==> src/rtl/mem_fill_arbiter.sv <==
// Backing-memory arbiter: write-through traffic and pipelined I/D block fills onto memory4c.
// Optional FILL_RR_EN: round-robin between colliding I and D misses (default: D over I).
module mem_fill_arbiter #(
  parameter int MEM_LAT       = 4,
  parameter int WORDS_PER_BLK = 8,
  parameter int ADDR_W        = 16
) (
  input  logic              clk,
  input  logic              rst,
  input  logic              i_miss,
  input  logic [ADDR_W-1:0] i_addr,
  input  logic              d_miss,
  input  logic [ADDR_W-1:0] d_addr,
  input  logic              d_wen,
  input  logic              mem_data_valid,
  output logic [ADDR_W-1:0] mem_addr,
  output logic              mem_en,
  output logic              mem_wr,
  output logic              i_stall,
  output logic              d_stall,
  output logic [ADDR_W-1:0] fill_addr,
  output logic              write_i_data_array,
  output logic              write_i_tag_array,
  output logic              write_d_data_array,
  output logic              write_d_tag_array,
  output logic              busy
);

  localparam int CNT_W = $clog2(WORDS_PER_BLK) + 1;
  localparam int OFF_W = $clog2(WORDS_PER_BLK) + 1;
  localparam logic [CNT_W-1:0]  CNT_FULL  = CNT_W'(WORDS_PER_BLK);
  localparam logic [CNT_W-1:0]  CNT_LAST  = CNT_W'(WORDS_PER_BLK - 1);
  localparam logic [ADDR_W-1:0] BASE_MASK = ~ADDR_W'((1 << OFF_W) - 1);

  if (WORDS_PER_BLK < 2 || (WORDS_PER_BLK & (WORDS_PER_BLK - 1)) != 0 || MEM_LAT < 1) begin : g_bad_cfg
    $error("mem_fill_arbiter: WORDS_PER_BLK must be a power of two >= 2 and MEM_LAT >= 1");
  end

  typedef enum logic [1:0] {
    IDLE   = 2'd0,
    FILL_I = 2'd1,
    FILL_D = 2'd2
  } state_t;

  state_t            state;
  logic [CNT_W-1:0]  issue_cnt;
  logic [CNT_W-1:0]  recv_cnt;
  logic [ADDR_W-1:0] base;
  logic              write_thru;
  logic              grant_d;
  logic              grant_i;
  logic              last_word;

  assign write_thru = d_wen & ~d_miss;
  assign last_word  = (recv_cnt == CNT_LAST);

`ifdef FILL_RR_EN
  // last_d: 1 when the most recent fill grant went to the D side
  logic last_d;
  assign grant_d = d_miss & (~i_miss | ~last_d);
  assign grant_i = i_miss & (~d_miss | last_d);
`else
  assign grant_d = d_miss;
  assign grant_i = i_miss & ~d_miss;
`endif

  always_ff @(posedge clk or negedge rst) begin
    if (!rst) begin
      state     <= IDLE;
      issue_cnt <= '0;
      recv_cnt  <= '0;
      base      <= '0;
`ifdef FILL_RR_EN
      last_d    <= 1'b0;
`endif
    end else begin
      case (state)
        IDLE: begin
          issue_cnt <= '0;
          recv_cnt  <= '0;
          // a write-through occupies the memory this cycle; any miss waits
          if (!write_thru) begin
            if (grant_d) begin
              state <= FILL_D;
              base  <= d_addr & BASE_MASK;
`ifdef FILL_RR_EN
              last_d <= 1'b1;
`endif
            end else if (grant_i) begin
              state <= FILL_I;
              base  <= i_addr & BASE_MASK;
`ifdef FILL_RR_EN
              last_d <= 1'b0;
`endif
            end
          end
        end
        FILL_I, FILL_D: begin
          if (issue_cnt != CNT_FULL) begin
            issue_cnt <= issue_cnt + 1'b1;
          end
          if (mem_data_valid) begin
            if (last_word) begin
              state     <= IDLE;
              issue_cnt <= '0;
              recv_cnt  <= '0;
            end else begin
              recv_cnt <= recv_cnt + 1'b1;
            end
          end
        end
        default: state <= IDLE;
      endcase
    end
  end

  // Issue and receive phases overlap: reads keep going while early data returns.
  always_comb begin
    mem_en             = 1'b0;
    mem_wr             = 1'b0;
    mem_addr           = d_addr;
    fill_addr          = base + (ADDR_W'(recv_cnt) << 1);
    write_i_data_array = 1'b0;
    write_i_tag_array  = 1'b0;
    write_d_data_array = 1'b0;
    write_d_tag_array  = 1'b0;
    i_stall            = 1'b0;
    d_stall            = 1'b0;
    busy               = 1'b0;
    if (rst) begin
      busy    = (state != IDLE);
      i_stall = i_miss | (state == FILL_I);
      d_stall = d_miss | (state == FILL_D) | (d_wen & (state != IDLE));
      case (state)
        IDLE: begin
          if (write_thru) begin
            mem_en = 1'b1;
            mem_wr = 1'b1;
          end
        end
        FILL_I, FILL_D: begin
          if (issue_cnt != CNT_FULL) begin
            mem_en   = 1'b1;
            mem_addr = base + (ADDR_W'(issue_cnt) << 1);
          end
          if (mem_data_valid) begin
            if (state == FILL_I) begin
              write_i_data_array = 1'b1;
              write_i_tag_array  = last_word;
            end else begin
              write_d_data_array = 1'b1;
              write_d_tag_array  = last_word;
            end
          end
        end
        default: ;
      endcase
    end
  end

endmodule
==> config.mk <==
export PLATFORM = asap7
export DESIGN_NAME = mem_fill_arbiter
export DESIGN_NICKNAME = d
export VERILOG_FILES = /design/src/rtl/mem_fill_arbiter.sv
export SDC_FILE = /design/constraint.sdc
export NUM_CORES = 1
export LEC_CHECK = 0
export BUFFER_PORTS_ARGS = -buffer_cell BUFx2_ASAP7_75t_R
export CAP_MARGIN = 20
export CORE_ASPECT_RATIO = 1.2
export CORE_MARGIN = 1.5
export CORE_UTILIZATION = 40
export CORNER = BC
export DETAILED_ROUTE_END_ITERATION = 12
export HOLD_SLACK_MARGIN = 6.0
export PLACE_DENSITY_LB_ADDON = 0.12
export SLEW_MARGIN = 20
export SYNTH_ARGS = -nofsm -noshare
export SYNTH_HDL_FRONTEND = slang
export SYNTH_SLANG_ARGS = --single-unit
==> constraint.sdc <==
# times in ps, capacitances in fF
create_clock -name clk -period 250 [get_ports clk]
set_clock_uncertainty 5 [all_clocks]
set_input_delay 37.5 -clock clk [delete_from_list [all_inputs] [get_ports clk]]
set_output_delay 37.5 -clock clk [all_outputs]
set_load 5 [all_outputs]
* Word level (Yosys, flattened, before mapping)
Index checks and enable logic that the tools add are counted.
** Storage, ports and cells
- Register bits :: 26
- Input port bits :: 38
- Output and inout port bits :: 41
** Cells by class
- Add/subtract/negate cells :: 4
- Equality and inequality tests :: 8
- Mux-type cells :: 43
- Bitwise operators :: 8
- Reductions and logical operators :: 8
** Operators by type and width (count)
- $mux 16 :: 5
- $add 16x5->16 :: 2
- $mux 1 :: 24
- $mux 4 :: 5
- $pmux 4 s2 :: 2
- $mux 2 :: 5
- $add 4x1->4 const B :: 2
- $ne 2x2->1 const B :: 3
- $reduce_bool 2->1 :: 3
- $eq 4x3->1 const B :: 1
- $ne 4x4->1 const B :: 1
- $pmux 2 s2 :: 1
- $reduce_and 4->1 :: 1
- $and 1x1->1 :: 3
- $ne 3x3->1 const B :: 1
- $or 1x1->1 :: 3
- $reduce_and 3->1 :: 1
- $eq 2x1->1 const B :: 1
- $eq 2x2->1 const B :: 1
- $logic_not 2->1 :: 1
- $not 1->1 :: 2
- $pmux 1 s2 :: 1
- $reduce_and 2->1 :: 1
- $reduce_or 2->1 :: 1

* Logic depth before layout (Yosys ltp)
Gate-level depths: netlist of the first run.
- Word-level depth :: 6
- Depth in mapped cells :: 6
- Mapped depth without buffers :: 4

* Worst setup path after synthesis of the first run
No wires, ideal clock.
- Path kind :: reg-to-output
- Start point :: register base[7]
- End point :: output fill_addr[13]
- Arrival time :: 183.3 ps
- Setup slack :: 24.2 ps
- Stages on the path, launching flop included :: 7
- Path buffers :: 2
- Cell sequence :: DFFASRHQNx1 -> BUFx6f -> OR4x1 -> BUFx6f -> OR3x2 -> OR3x2 -> XNOR2x1
** Between the ends
- Longest elaborated chain between the ends :: 1
** RTL lines
- start: declaration :: RTL line 48 : logic [ADDR_W-1:0] base;
- start signal: assignment :: RTL line 85 : base <= d_addr & BASE_MASK;
- start signal: assignment :: RTL line 91 : base <= i_addr & BASE_MASK;
- $add 16x5->16 :: RTL line 122 : fill_addr = base + (ADDR_W'(recv_cnt) << 1);
- end: declaration :: RTL line 21 : output logic [ADDR_W-1:0] fill_addr,
No other way between the ends.

* Final worst setup path of the first run
- Start point :: register base[6]
- End point :: output fill_addr[15]
The elaborated chain is that of the path after synthesis.

==> results.cfg, run 1 <==
[run_status]
run_status = finished, violations left
violations = negative setup slack

[global_routing]
grt_pass1_wl_mm = 1.262
overflow = 0
grt_pass1_vias = 2581
grt_max_degree = 34
track_usage = 0.07407

[critical_path]
crit_family = simple AND/OR/NAND/NOR gates
worst-setup-path-type = flop to output pin
crit_path_end_kind = output pin
cp_max_fo = 5
r2r-start = state[1]
crit_slowest_cell = DFFASRHQNx1
r2r-end = base[11]
crit_top_cell = BUFx6f
reg2regPathDepth = 5
crit_buf_inv = 2
cpPeakStageDelay_ps = 48
critical_path_arrival_ps = 218
rrSetupSlack_ps = 47
critical_path.cell_chain = OR4x2 > OR3x2 > BUFx6f > NOR2x2 > XNOR2x2 > BUFx6f
worst_ep_required_time_ps = 208
start_kind = flop

[routing]
via_per_inst = 6.101
routed_wirelength_um = 807
vias = 2654
route.detailed.drc = 0
drtIter0Drc = 28
wl_per_cell_um = 1.855
dr.pass1.iters = 2
drtAntennaViolNets = 0

[place]
gp_congestion = 0.5460
dpl.hpwl_um = 604.7
portBuffers = 73
pre_cts_ws_ps = 6.050

[clock_tree]
insertion_delay_ps = 36
cts-htree-levels = 1
cts_sinks = 22
cts_tree = done
root_buffer = BUFx2
cts_max_path_buffers = 2
holdBufCountCts = 0
cts_inserted_buffers = 3
path_clk_slew_ps = 28

[sta]
tightest_slew_ps = 69.86
hold_violations = 0
layout_worst_path_cycle_share = 1.042
fin_ws_ps = -10.51
fin_crit_ps = 260.5
fmax_ghz = 3.839
max-slew-margin-rel = 0.7817
maxSlewViolCount = 0
setup_viol = 15
rsz0062_at_grt = yes

[synth]
synth-async-reset-ratio = 1.000
syn_area_per_cell_sq_um = 0.1191
seq_area_frac_synth = 0.2836
synth-seq-cells = 22
yosysTopAreaCell = DFFASRHQNx1
netlist.area_leader.share = 0.2836
synth_area_sq_um = 29.41
synth_cells = 247
synth_warnings = 1
ys.flop_type = DFFASRHQNx1
netlist_top_cells_area = DFFASRHQNx1 28%, AO21x1 13%, OA21x2 10%, AND2x2 7.7%, XNOR2x2 7.6%
yosys.cell_types.count = 29

[power]
vdd_drop_max_v = 0.005694
powerDensity_mw_per_mm2 = 35140
p_total_mw = 1.453
leakage_nw = 25.92

[finish]
fin_nets = 407
diodes = 0
drive_above_1_share = 0.5613
synthToLayoutAreaGrowth_pct = 40.65

[die]
io_pins = 79
coreArea_sq_um = 71.38
rows = 34
start_util = 0.4120
fp.dieH_um = 12.39
design.die.area_sq_um = 134.2
die_w_um = 10.83

[run]
drv_cap = 0

[worst_hold_path]
hold_path_class = primary input to async pin
-- layout by cell type (no fill, tap or decap), types with 2 or more instances in the layout --
cell	n
OR3x1	8
OAI21x1	5
BUFx3	49
OR5x1	2
NOR2x2	3
BUFx6f	12
NOR2x1	5
AND2x2	25
INVx1	23
AND3x1	6
BUFx2	54
DFFASRHQNx1	22
OA21x2	29
OR3x2	5
OR2x2	3
XNOR2x2	14
NAND2x1	4
XOR2x2	3
OR4x1	6
OA211x2	3
AO32x1	4
AND4x1	5
TIEHIx1	22
AO21x1	43
-- logic make-up (layout without fill, tap and decap cells) --
logic type / after synthesis / in the layout / share of synthesized area
AO/OA/AOI/OAI: 86 / 86 / 0.2861
AND/OR/NAND/NOR: 76 / 78 / 0.2395
buffers and inverters: 43 / 140 / 0.08924
flip-flops: 22 / 22 / 0.2836
XOR/XNOR: 18 / 18 / 0.09866
other: 2 / 23 / 0.002975
-- synthesized netlist by cell type, types with 6 or more instances --
library cell / count
AND2x2: 26
AND3x1: 6
AND4x1: 6
AO21x1: 43
BUFx2: 14
DFFASRHQNx1: 22
INVx1: 24
NOR2x1: 7
OA21x2: 29
OR3x1: 9
OR4x1: 7
XNOR2x2: 14
-- area by class of cell --
cell class              instances  area (sq um)
clock buffers                   3        0.2187
fillers                       462         30.02
inverters                      24         1.064
multi-input cells             182         18.88
flip-flops and latches         22         8.340
well taps                      68         1.983
tie cells                      23         1.006
repair buffers                113         9.871
-- flip-flops by register name, summed over array words and instances, names as in the netlist --
register and cells:
recv_cnt 4, base 12, state 2, issue_cnt 4
-- power by group --
| part | internal [mW] | total, mW | switching, mW | leakage [nW] |
|---|---|---|---|---|
| sequential | 0.223 | 0.282 | 0.0588 | 2.60 |
| combinational | 0.577 | 1.11 | 0.536 | 23.2 |
| clock | 0.0165 | 0.0584 | 0.0419 | 0.130 |
| total | 0.817 | 1.45 | 0.636 | 25.9 |
-- worst max-delay path by stage --
stage	from	end	slack, ps	cells after the start
CTS	base[4]	fill_addr[13]	-9	5
finish	base[6]	fill_addr[15]	-11	6
detailed placement	issue_cnt[3]	mem_addr[4]	6	5
global placement	issue_cnt[3]	mem_addr[4]	8	5
global route	base[6]	mem_addr[14]	-16	6
floorplan	base[7]	fill_addr[13]	24	6
-- metrics by stage --
| stage | cells | instance area (sq um) | hold slack, ps | utilization | TNS (ps) |
|---|---|---|---|---|---|
| after global routing | 435 | 41.36 | 6.202 | 0.5795 | -171.0 |
| after detailed placement | 407 | 37.60 | 47.10 | 0.5268 | 0 |
| after global placement | 407 | 37.60 | 47.59 | 0.5268 | 0 |
| after CTS | 423 | 39.80 | 8.367 | 0.5576 | -78.90 |
| final | 435 | 41.36 | 5.663 | 0.5795 | -88.93 |
| after floorplan | 268 | 30.33 | 15.60 | - | 0 |
-- routing by layer --
metal,wire [um],global-route usage
M4,90,0.02995
M3,383,0.1455
M2,295,0.1643
M5,37,0.02198
M7,0,0
M6,0,0
-- timing repair --
action | in CTS | in global routing
setup buffers | 11 | 12
gates resized for setup | 37 | 10
cloned | 2 | 0
endpoints found under the setup margin | 24 | 25
endpoints found under the hold margin | 0 | 0
pin swaps | 16 | 16
No activity file was read; power rests on OpenSTA's default activity.
==> run 2: changes to the inputs <==
--- a/config.mk
+++ b/config.mk
@@ -7,2 +7,3 @@
 export LEC_CHECK = 0
+export ABC_AREA = 1
 export BUFFER_PORTS_ARGS = -buffer_cell BUFx2_ASAP7_75t_R
==> constraint.sdc (replaced) <==
# times in ps, capacitances in fF
create_clock -name clk -period 250 [get_ports clk]
set_clock_uncertainty 5 [all_clocks]
set_input_delay 50 -clock clk [delete_from_list [all_inputs] [get_ports clk]]
set_output_delay 50 -clock clk [all_outputs]
set_load 5 [all_outputs]
==> results.cfg, run 2 <==
[critical_path]
worst-setup-path-type = flop to output pin
cpPeakStageDelay_ps = 58
crit_family = buffers and inverters
cp_max_fo = 7
start_kind = flop
crit_slowest_cell = DFFASRHQNx1
crit_path_end_kind = output pin
critical_path.cell_chain = INVx2 > NAND2x2 > AOI21x1 > INVx2 > NOR2x2 > BUFx6f > BUFx3 > AOI21x1 > BUFx3
worst_ep_required_time_ps = 195
crit_buf_inv = 5
critical_path_arrival_ps = 217

[synth]
yosysMostFrequentCell = NOR2x1
netlist_top_cells_area = DFFASRHQNx1 27%, NOR2x1 11%, XOR2x2 9.4%, NAND2x1 9.1%, AO21x1 7.7%
synth-seq-cells = 22
ys.flop_type = DFFASRHQNx1
synth_area_sq_um = 30.71
yosys-top-cells-count = 38 x NOR2x1, 32 x INVx1, 32 x NAND2x1, 27 x AO21x1, 22 x DFFASRHQNx1
synth_cells = 261
netlist.area_leader.share = 0.2716
synth_warnings = 1
yosysTopAreaCell = DFFASRHQNx1
yosys.cell_types.count = 26
synth-async-reset-ratio = 1.000
syn_area_per_cell_sq_um = 0.1176
seq_area_frac_synth = 0.2716

[finish]
final_cell_mix = 56 x BUFx3, 48 x BUFx2, 36 x NOR2x1
diodes = 0
largest_reg_flops = 12
instances_no_fill = 462
reg.largest.list = base x12, issue_cnt x4, recv_cnt x4
regMostFlops = base
final_common_cell = BUFx3
synthToLayoutAreaGrowth_pct = 43.97
drive_above_1_share = 0.4949
fin_nets = 431

[clock_tree]
insertion_delay_ps = 38
root_buffer = BUFx2
cts_tree = done
cts-htree-levels = 1
cts_max_path_buffers = 2
cts_inserted_buffers = 3
cts_sinks = 22
path_clk_slew_ps = 32

[die]
design.die.area_sq_um = 138.6
rows = 35
io_pins = 79
start_util = 0.4093
coreArea_sq_um = 75.01
fp.dieH_um = 12.60
die_w_um = 11.00

[power]
power_frac_comb = 0.755
p_int_uw = 755.1
powerDensity_mw_per_mm2 = 31760
sw_frac_of_total = 0.4622
power.switching_uw = 648.9
leakage_nw = 26.61
seqPwrFrac = 0.199
clockPowerShare = 0.046
vdd_drop_max_v = 0.005899

[global_routing]
grt_pass1_wl_mm = 1.224
track_usage = 0.06758
grt_pass1_vias = 2638
grt_max_degree = 30
overflow = 0

[routing]
m3_length_um = 394
dr.pass1.iters = 3
wirelength_m2_um = 276
vias = 2653
drtAntennaViolNets = 0
routed_wirelength_um = 780
via_per_inst = 5.742
wl_m4_um = 64
wl_per_cell_um = 1.688
drtIter0Drc = 29
route.detailed.drc = 0

[sta]
fin_crit_ps = 272.3
hold_violations = 0
fmax_ghz = 3.673
maxSlewViolCount = 0
max-slew-margin-rel = 0.7735
rsz0062_at_grt = yes
whs_ps = 22.02
setup_viol = 24
fin_ws_ps = -22.28
tightest_slew_ps = 72.49
layout_worst_path_cycle_share = 1.089

[place]
dpl.cell_count = 428
portBuffers = 73
gp_congestion = 0.5473
dpl.hpwl_um = 607.2

[run_status]
violations = negative setup slack
run_status = finished, violations left

[run]
drv_cap = 0

[worst_hold_path]
hold_path_class = primary input to async pin
## run 2: repair_timing
action / in CTS / in global routing
gates cloned: 2 / 0
pin swaps: 15 / 10
setup buffers: 21 / 10
hold buffers: 0 / 0
resized for setup: 59 / 18
endpoints found under the hold margin: 0 / 0
endpoints found under the setup margin: 26 / 30
## run 2: cell type report
cell class	count	area, sq um
sequential	22	8.340
tie	23	1.006
inverter	36	1.706
multi-input combinational	188	20.02
clock buffer	3	0.2187
clock inverter	1	0.07290
tap	70	2.041
timing repair buffer	119	10.80
fill	457	30.81
## run 2: power groups by stage
stage / logic, mW / clock network (mW) / registers [mW]
floorplan: 0.695 / 0 / 0.290
detailed placement: 0.865 / 0 / 0.297
global route: 1.10 / 0.0694 / 0.285
global placement: 0.860 / 0 / 0.295
CTS: 1.03 / 0.0654 / 0.279
finish: 1.06 / 0.0651 / 0.280
## run 2: routing by layer
layer / vias up / global-route usage / share of wire
M1: 1062 / - / -
M2: 1406 / 0.1337 / 0.35
M3: 138 / 0.1434 / 0.51
M4: 47 / 0.02153 / 0.082
M5: 0 / 0.02941 / 0.056
M6: 0 / 0 / 0
M7: - / 0 / 0
## run 2: final timing paths
check	from	endpoint	slack [ps]	cells past startpoint
min in group clk	d_wen	state[0]	25	3
worst min register to register	issue_cnt[2]	issue_cnt[2]	39	1
max in group asynchronous	rst	base[6]	197	2
worst max register to register	state[1]	base[8]	52	8
worst min-delay path	rst	base[14]	22	2
worst max-delay path	state[0]	mem_addr[13]	-22	9
## run 2: cells by family (layout without fill, tap and decap cells)
kind of cell              Yosys count  after routing  share of synthesized area
AOI/OAI and AO/OA                  69             69                     0.2412
xor gates and xnor gates           20             20                     0.1045
buffers and inverters              49            159                    0.08832
DFF                                22             22                     0.2716
other                               2             23                   0.002849
and+or+nand+nor                    99             99                     0.2915
## run 2: metrics by stage
step / util / setup slack [ps] / power [mW] / area [sq um] / TNS [ps]
detailed placement: 0.5240 / 7.013 / 1.161 / 39.31 / 0
floorplan: - / 19.41 / 0.9854 / 31.62 / 0
global placement: 0.5240 / 8.404 / 1.155 / 39.31 / 0
global route: 0.5893 / -29.62 / 1.453 / 44.21 / -524.2
CTS: 0.5753 / -22.48 / 1.372 / 43.16 / -324.4
finish: 0.5893 / -22.28 / 1.404 / 44.21 / -346.5
==> run 3: changes to the inputs <==
ABC_AREA = default   (was 1)
RECOVER_POWER = 50   (was default)
==> results.cfg, run 3 (synthesized netlist as in run 1, its figures left out) <==
[power]
leakage_nw = 26.35
p_total_mw = 1.472
vdd_drop_max_v = 0.005379
power_frac_comb = 0.771
seqPwrFrac = 0.190
sw_frac_of_total = 0.4337
clockPowerShare = 0.039
powerDensity_mw_per_mm2 = 35330
power.switching_uw = 638.4
p_int_uw = 833.7

[critical_path]
r2r-end = base[6]
crit_end = mem_addr[15]
critical_path_arrival_ps = 221
critPathLaunch = base[9]
r2r-start = state[0]
rrSetupSlack_ps = 33
reg2regPathDepth = 6
cp_max_fo = 6
worst_ep_required_time_ps = 195
start_kind = flop
crit_path_end_kind = output pin
worst-setup-path-type = flop to output pin

[clock_tree]
insertion_delay_ps = 35
cts_max_path_buffers = 2
root_buffer = BUFx2
cts_inserted_buffers = 3
holdBufCountCts = 0
cts_sinks = 22
cts-htree-levels = 1
cts_tree = done
path_clk_slew_ps = 28

[global_routing]
grt_pass1_vias = 2630
track_usage = 0.07607
overflow = 0
grt_pass1_wl_mm = 1.289
grt_max_degree = 34

[sta]
rsz0062_at_grt = yes
setup_viol = 24
fin_ws_ps = -25.66
tightest_slew_ps = 72.69
fin_crit_ps = 275.7
maxSlewViolCount = 0
hold_violations = 0
max-slew-margin-rel = 0.7728
layout_worst_path_cycle_share = 1.103
fmax_ghz = 3.628

[routing]
drtAntennaViolNets = 0
vias = 2731
dr.pass1.iters = 3
routed_wirelength_um = 825
drtIter0Drc = 44
route.detailed.drc = 0
via_per_inst = 6.278
wl_per_cell_um = 1.897

[place]
dpl-instance-area_sq_um = 38.13
dpl.hpwl_um = 615.9
dpl.cell_count = 413
portBuffers = 73
gp_congestion = 0.5549

[finish]
regMostFlops = base
fin_nets = 407
largest_reg_flops = 12
diodes = 0
synthToLayoutAreaGrowth_pct = 41.69
instances_no_fill = 435
drive_above_1_share = 0.5640
final_cell_mix = 52 x BUFx2, 49 x BUFx3, 43 x AO21x1
num-fill-cells = 428
reg.largest.list = base x12, issue_cnt x4, recv_cnt x4
design_area_sq_um = 41.67
final_util = 0.5837
final_common_cell = BUFx2

[worst_hold_path]
hold_path_class = primary input to async pin

[run_status]
run_status = finished, violations left
violations = negative setup slack

[die]
rows = 34
fp.dieH_um = 12.39
start_util = 0.4120
coreArea_sq_um = 71.38
die_w_um = 10.83
io_pins = 79
design.die.area_sq_um = 134.2

[run]
drv_cap = 0
## run 3: per-stage QoR
stage | TNS [ps] | hold WS, ps | setup slack [ps]
CTS | -303.3 | 20.29 | -24.45
global route | -459.4 | 17.61 | -32.03
detailed placement | -4.023 | 47.03 | -1.578
finish | -308.9 | 18.33 | -25.66
global placement | -0.2695 | 47.66 | -0.2678
floorplan | 0 | 28.10 | 11.73
## run 3: how the worst min path moves through the flow
stage / to / slack, ps
2_1_floorplan: base[10] / 28
3_3_place_gp: recv_cnt[1] / 48
3_5_place_dp: recv_cnt[1] / 47
4_1_cts: base[9] / 20
5_1_grt: issue_cnt[1] / 18
6_report: base[9] / 18
## run 3: what timing repair did
item / CTS / global route
hold endpoints to repair: 0 / 0
setup endpoints to repair: 25 / 28
setup buffers: 15 / 2
pin swaps: 23 / 4
resized for setup: 49 / 13
gates cloned: 2 / 0
## run 3: worst max-delay path, cell delays in order, from the launching register on
cell         delay, ps
DFFASRHQNx1         49
OR4x2               39
BUFx3               18
OR4x1               25
XNOR2x2             22
AO21x1              14
BUFx3               17
## run 3: routing by layer
layer | vias up | track usage | routed length (um) | part of all wire
M1 | 1067 | - | - | -
M4 | 31 | 0.02964 | 103 | 0.12
M6 | 0 | 0 | 0 | 0
M2 | 1452 | 0.1660 | 292 | 0.35
M5 | 0 | 0.02229 | 38 | 0.046
M3 | 181 | 0.1526 | 390 | 0.47
M7 | - | 0 | 0 | 0
## run 3: power by group through the flow
stage	clock network (mW)	logic (mW)	registers (mW)
floorplan	0	0.770	0.298
global placement	0	0.997	0.282
detailed placement	0	1.00	0.282
CTS	0.0582	1.12	0.280
global route	0.0616	1.18	0.284
finish	0.0575	1.14	0.280
## run 3: cell type report
cell class	count	area (sq um)	area share
clock buffer	3	0.2187	0.005248
inverter	24	1.079	0.02589
multi-input combinational	182	19.00	0.4559
sequential	22	8.340	0.2001
tap	68	1.983	0.04759
tie	23	1.006	0.02414
timing repair buffer	113	10.05	0.2411
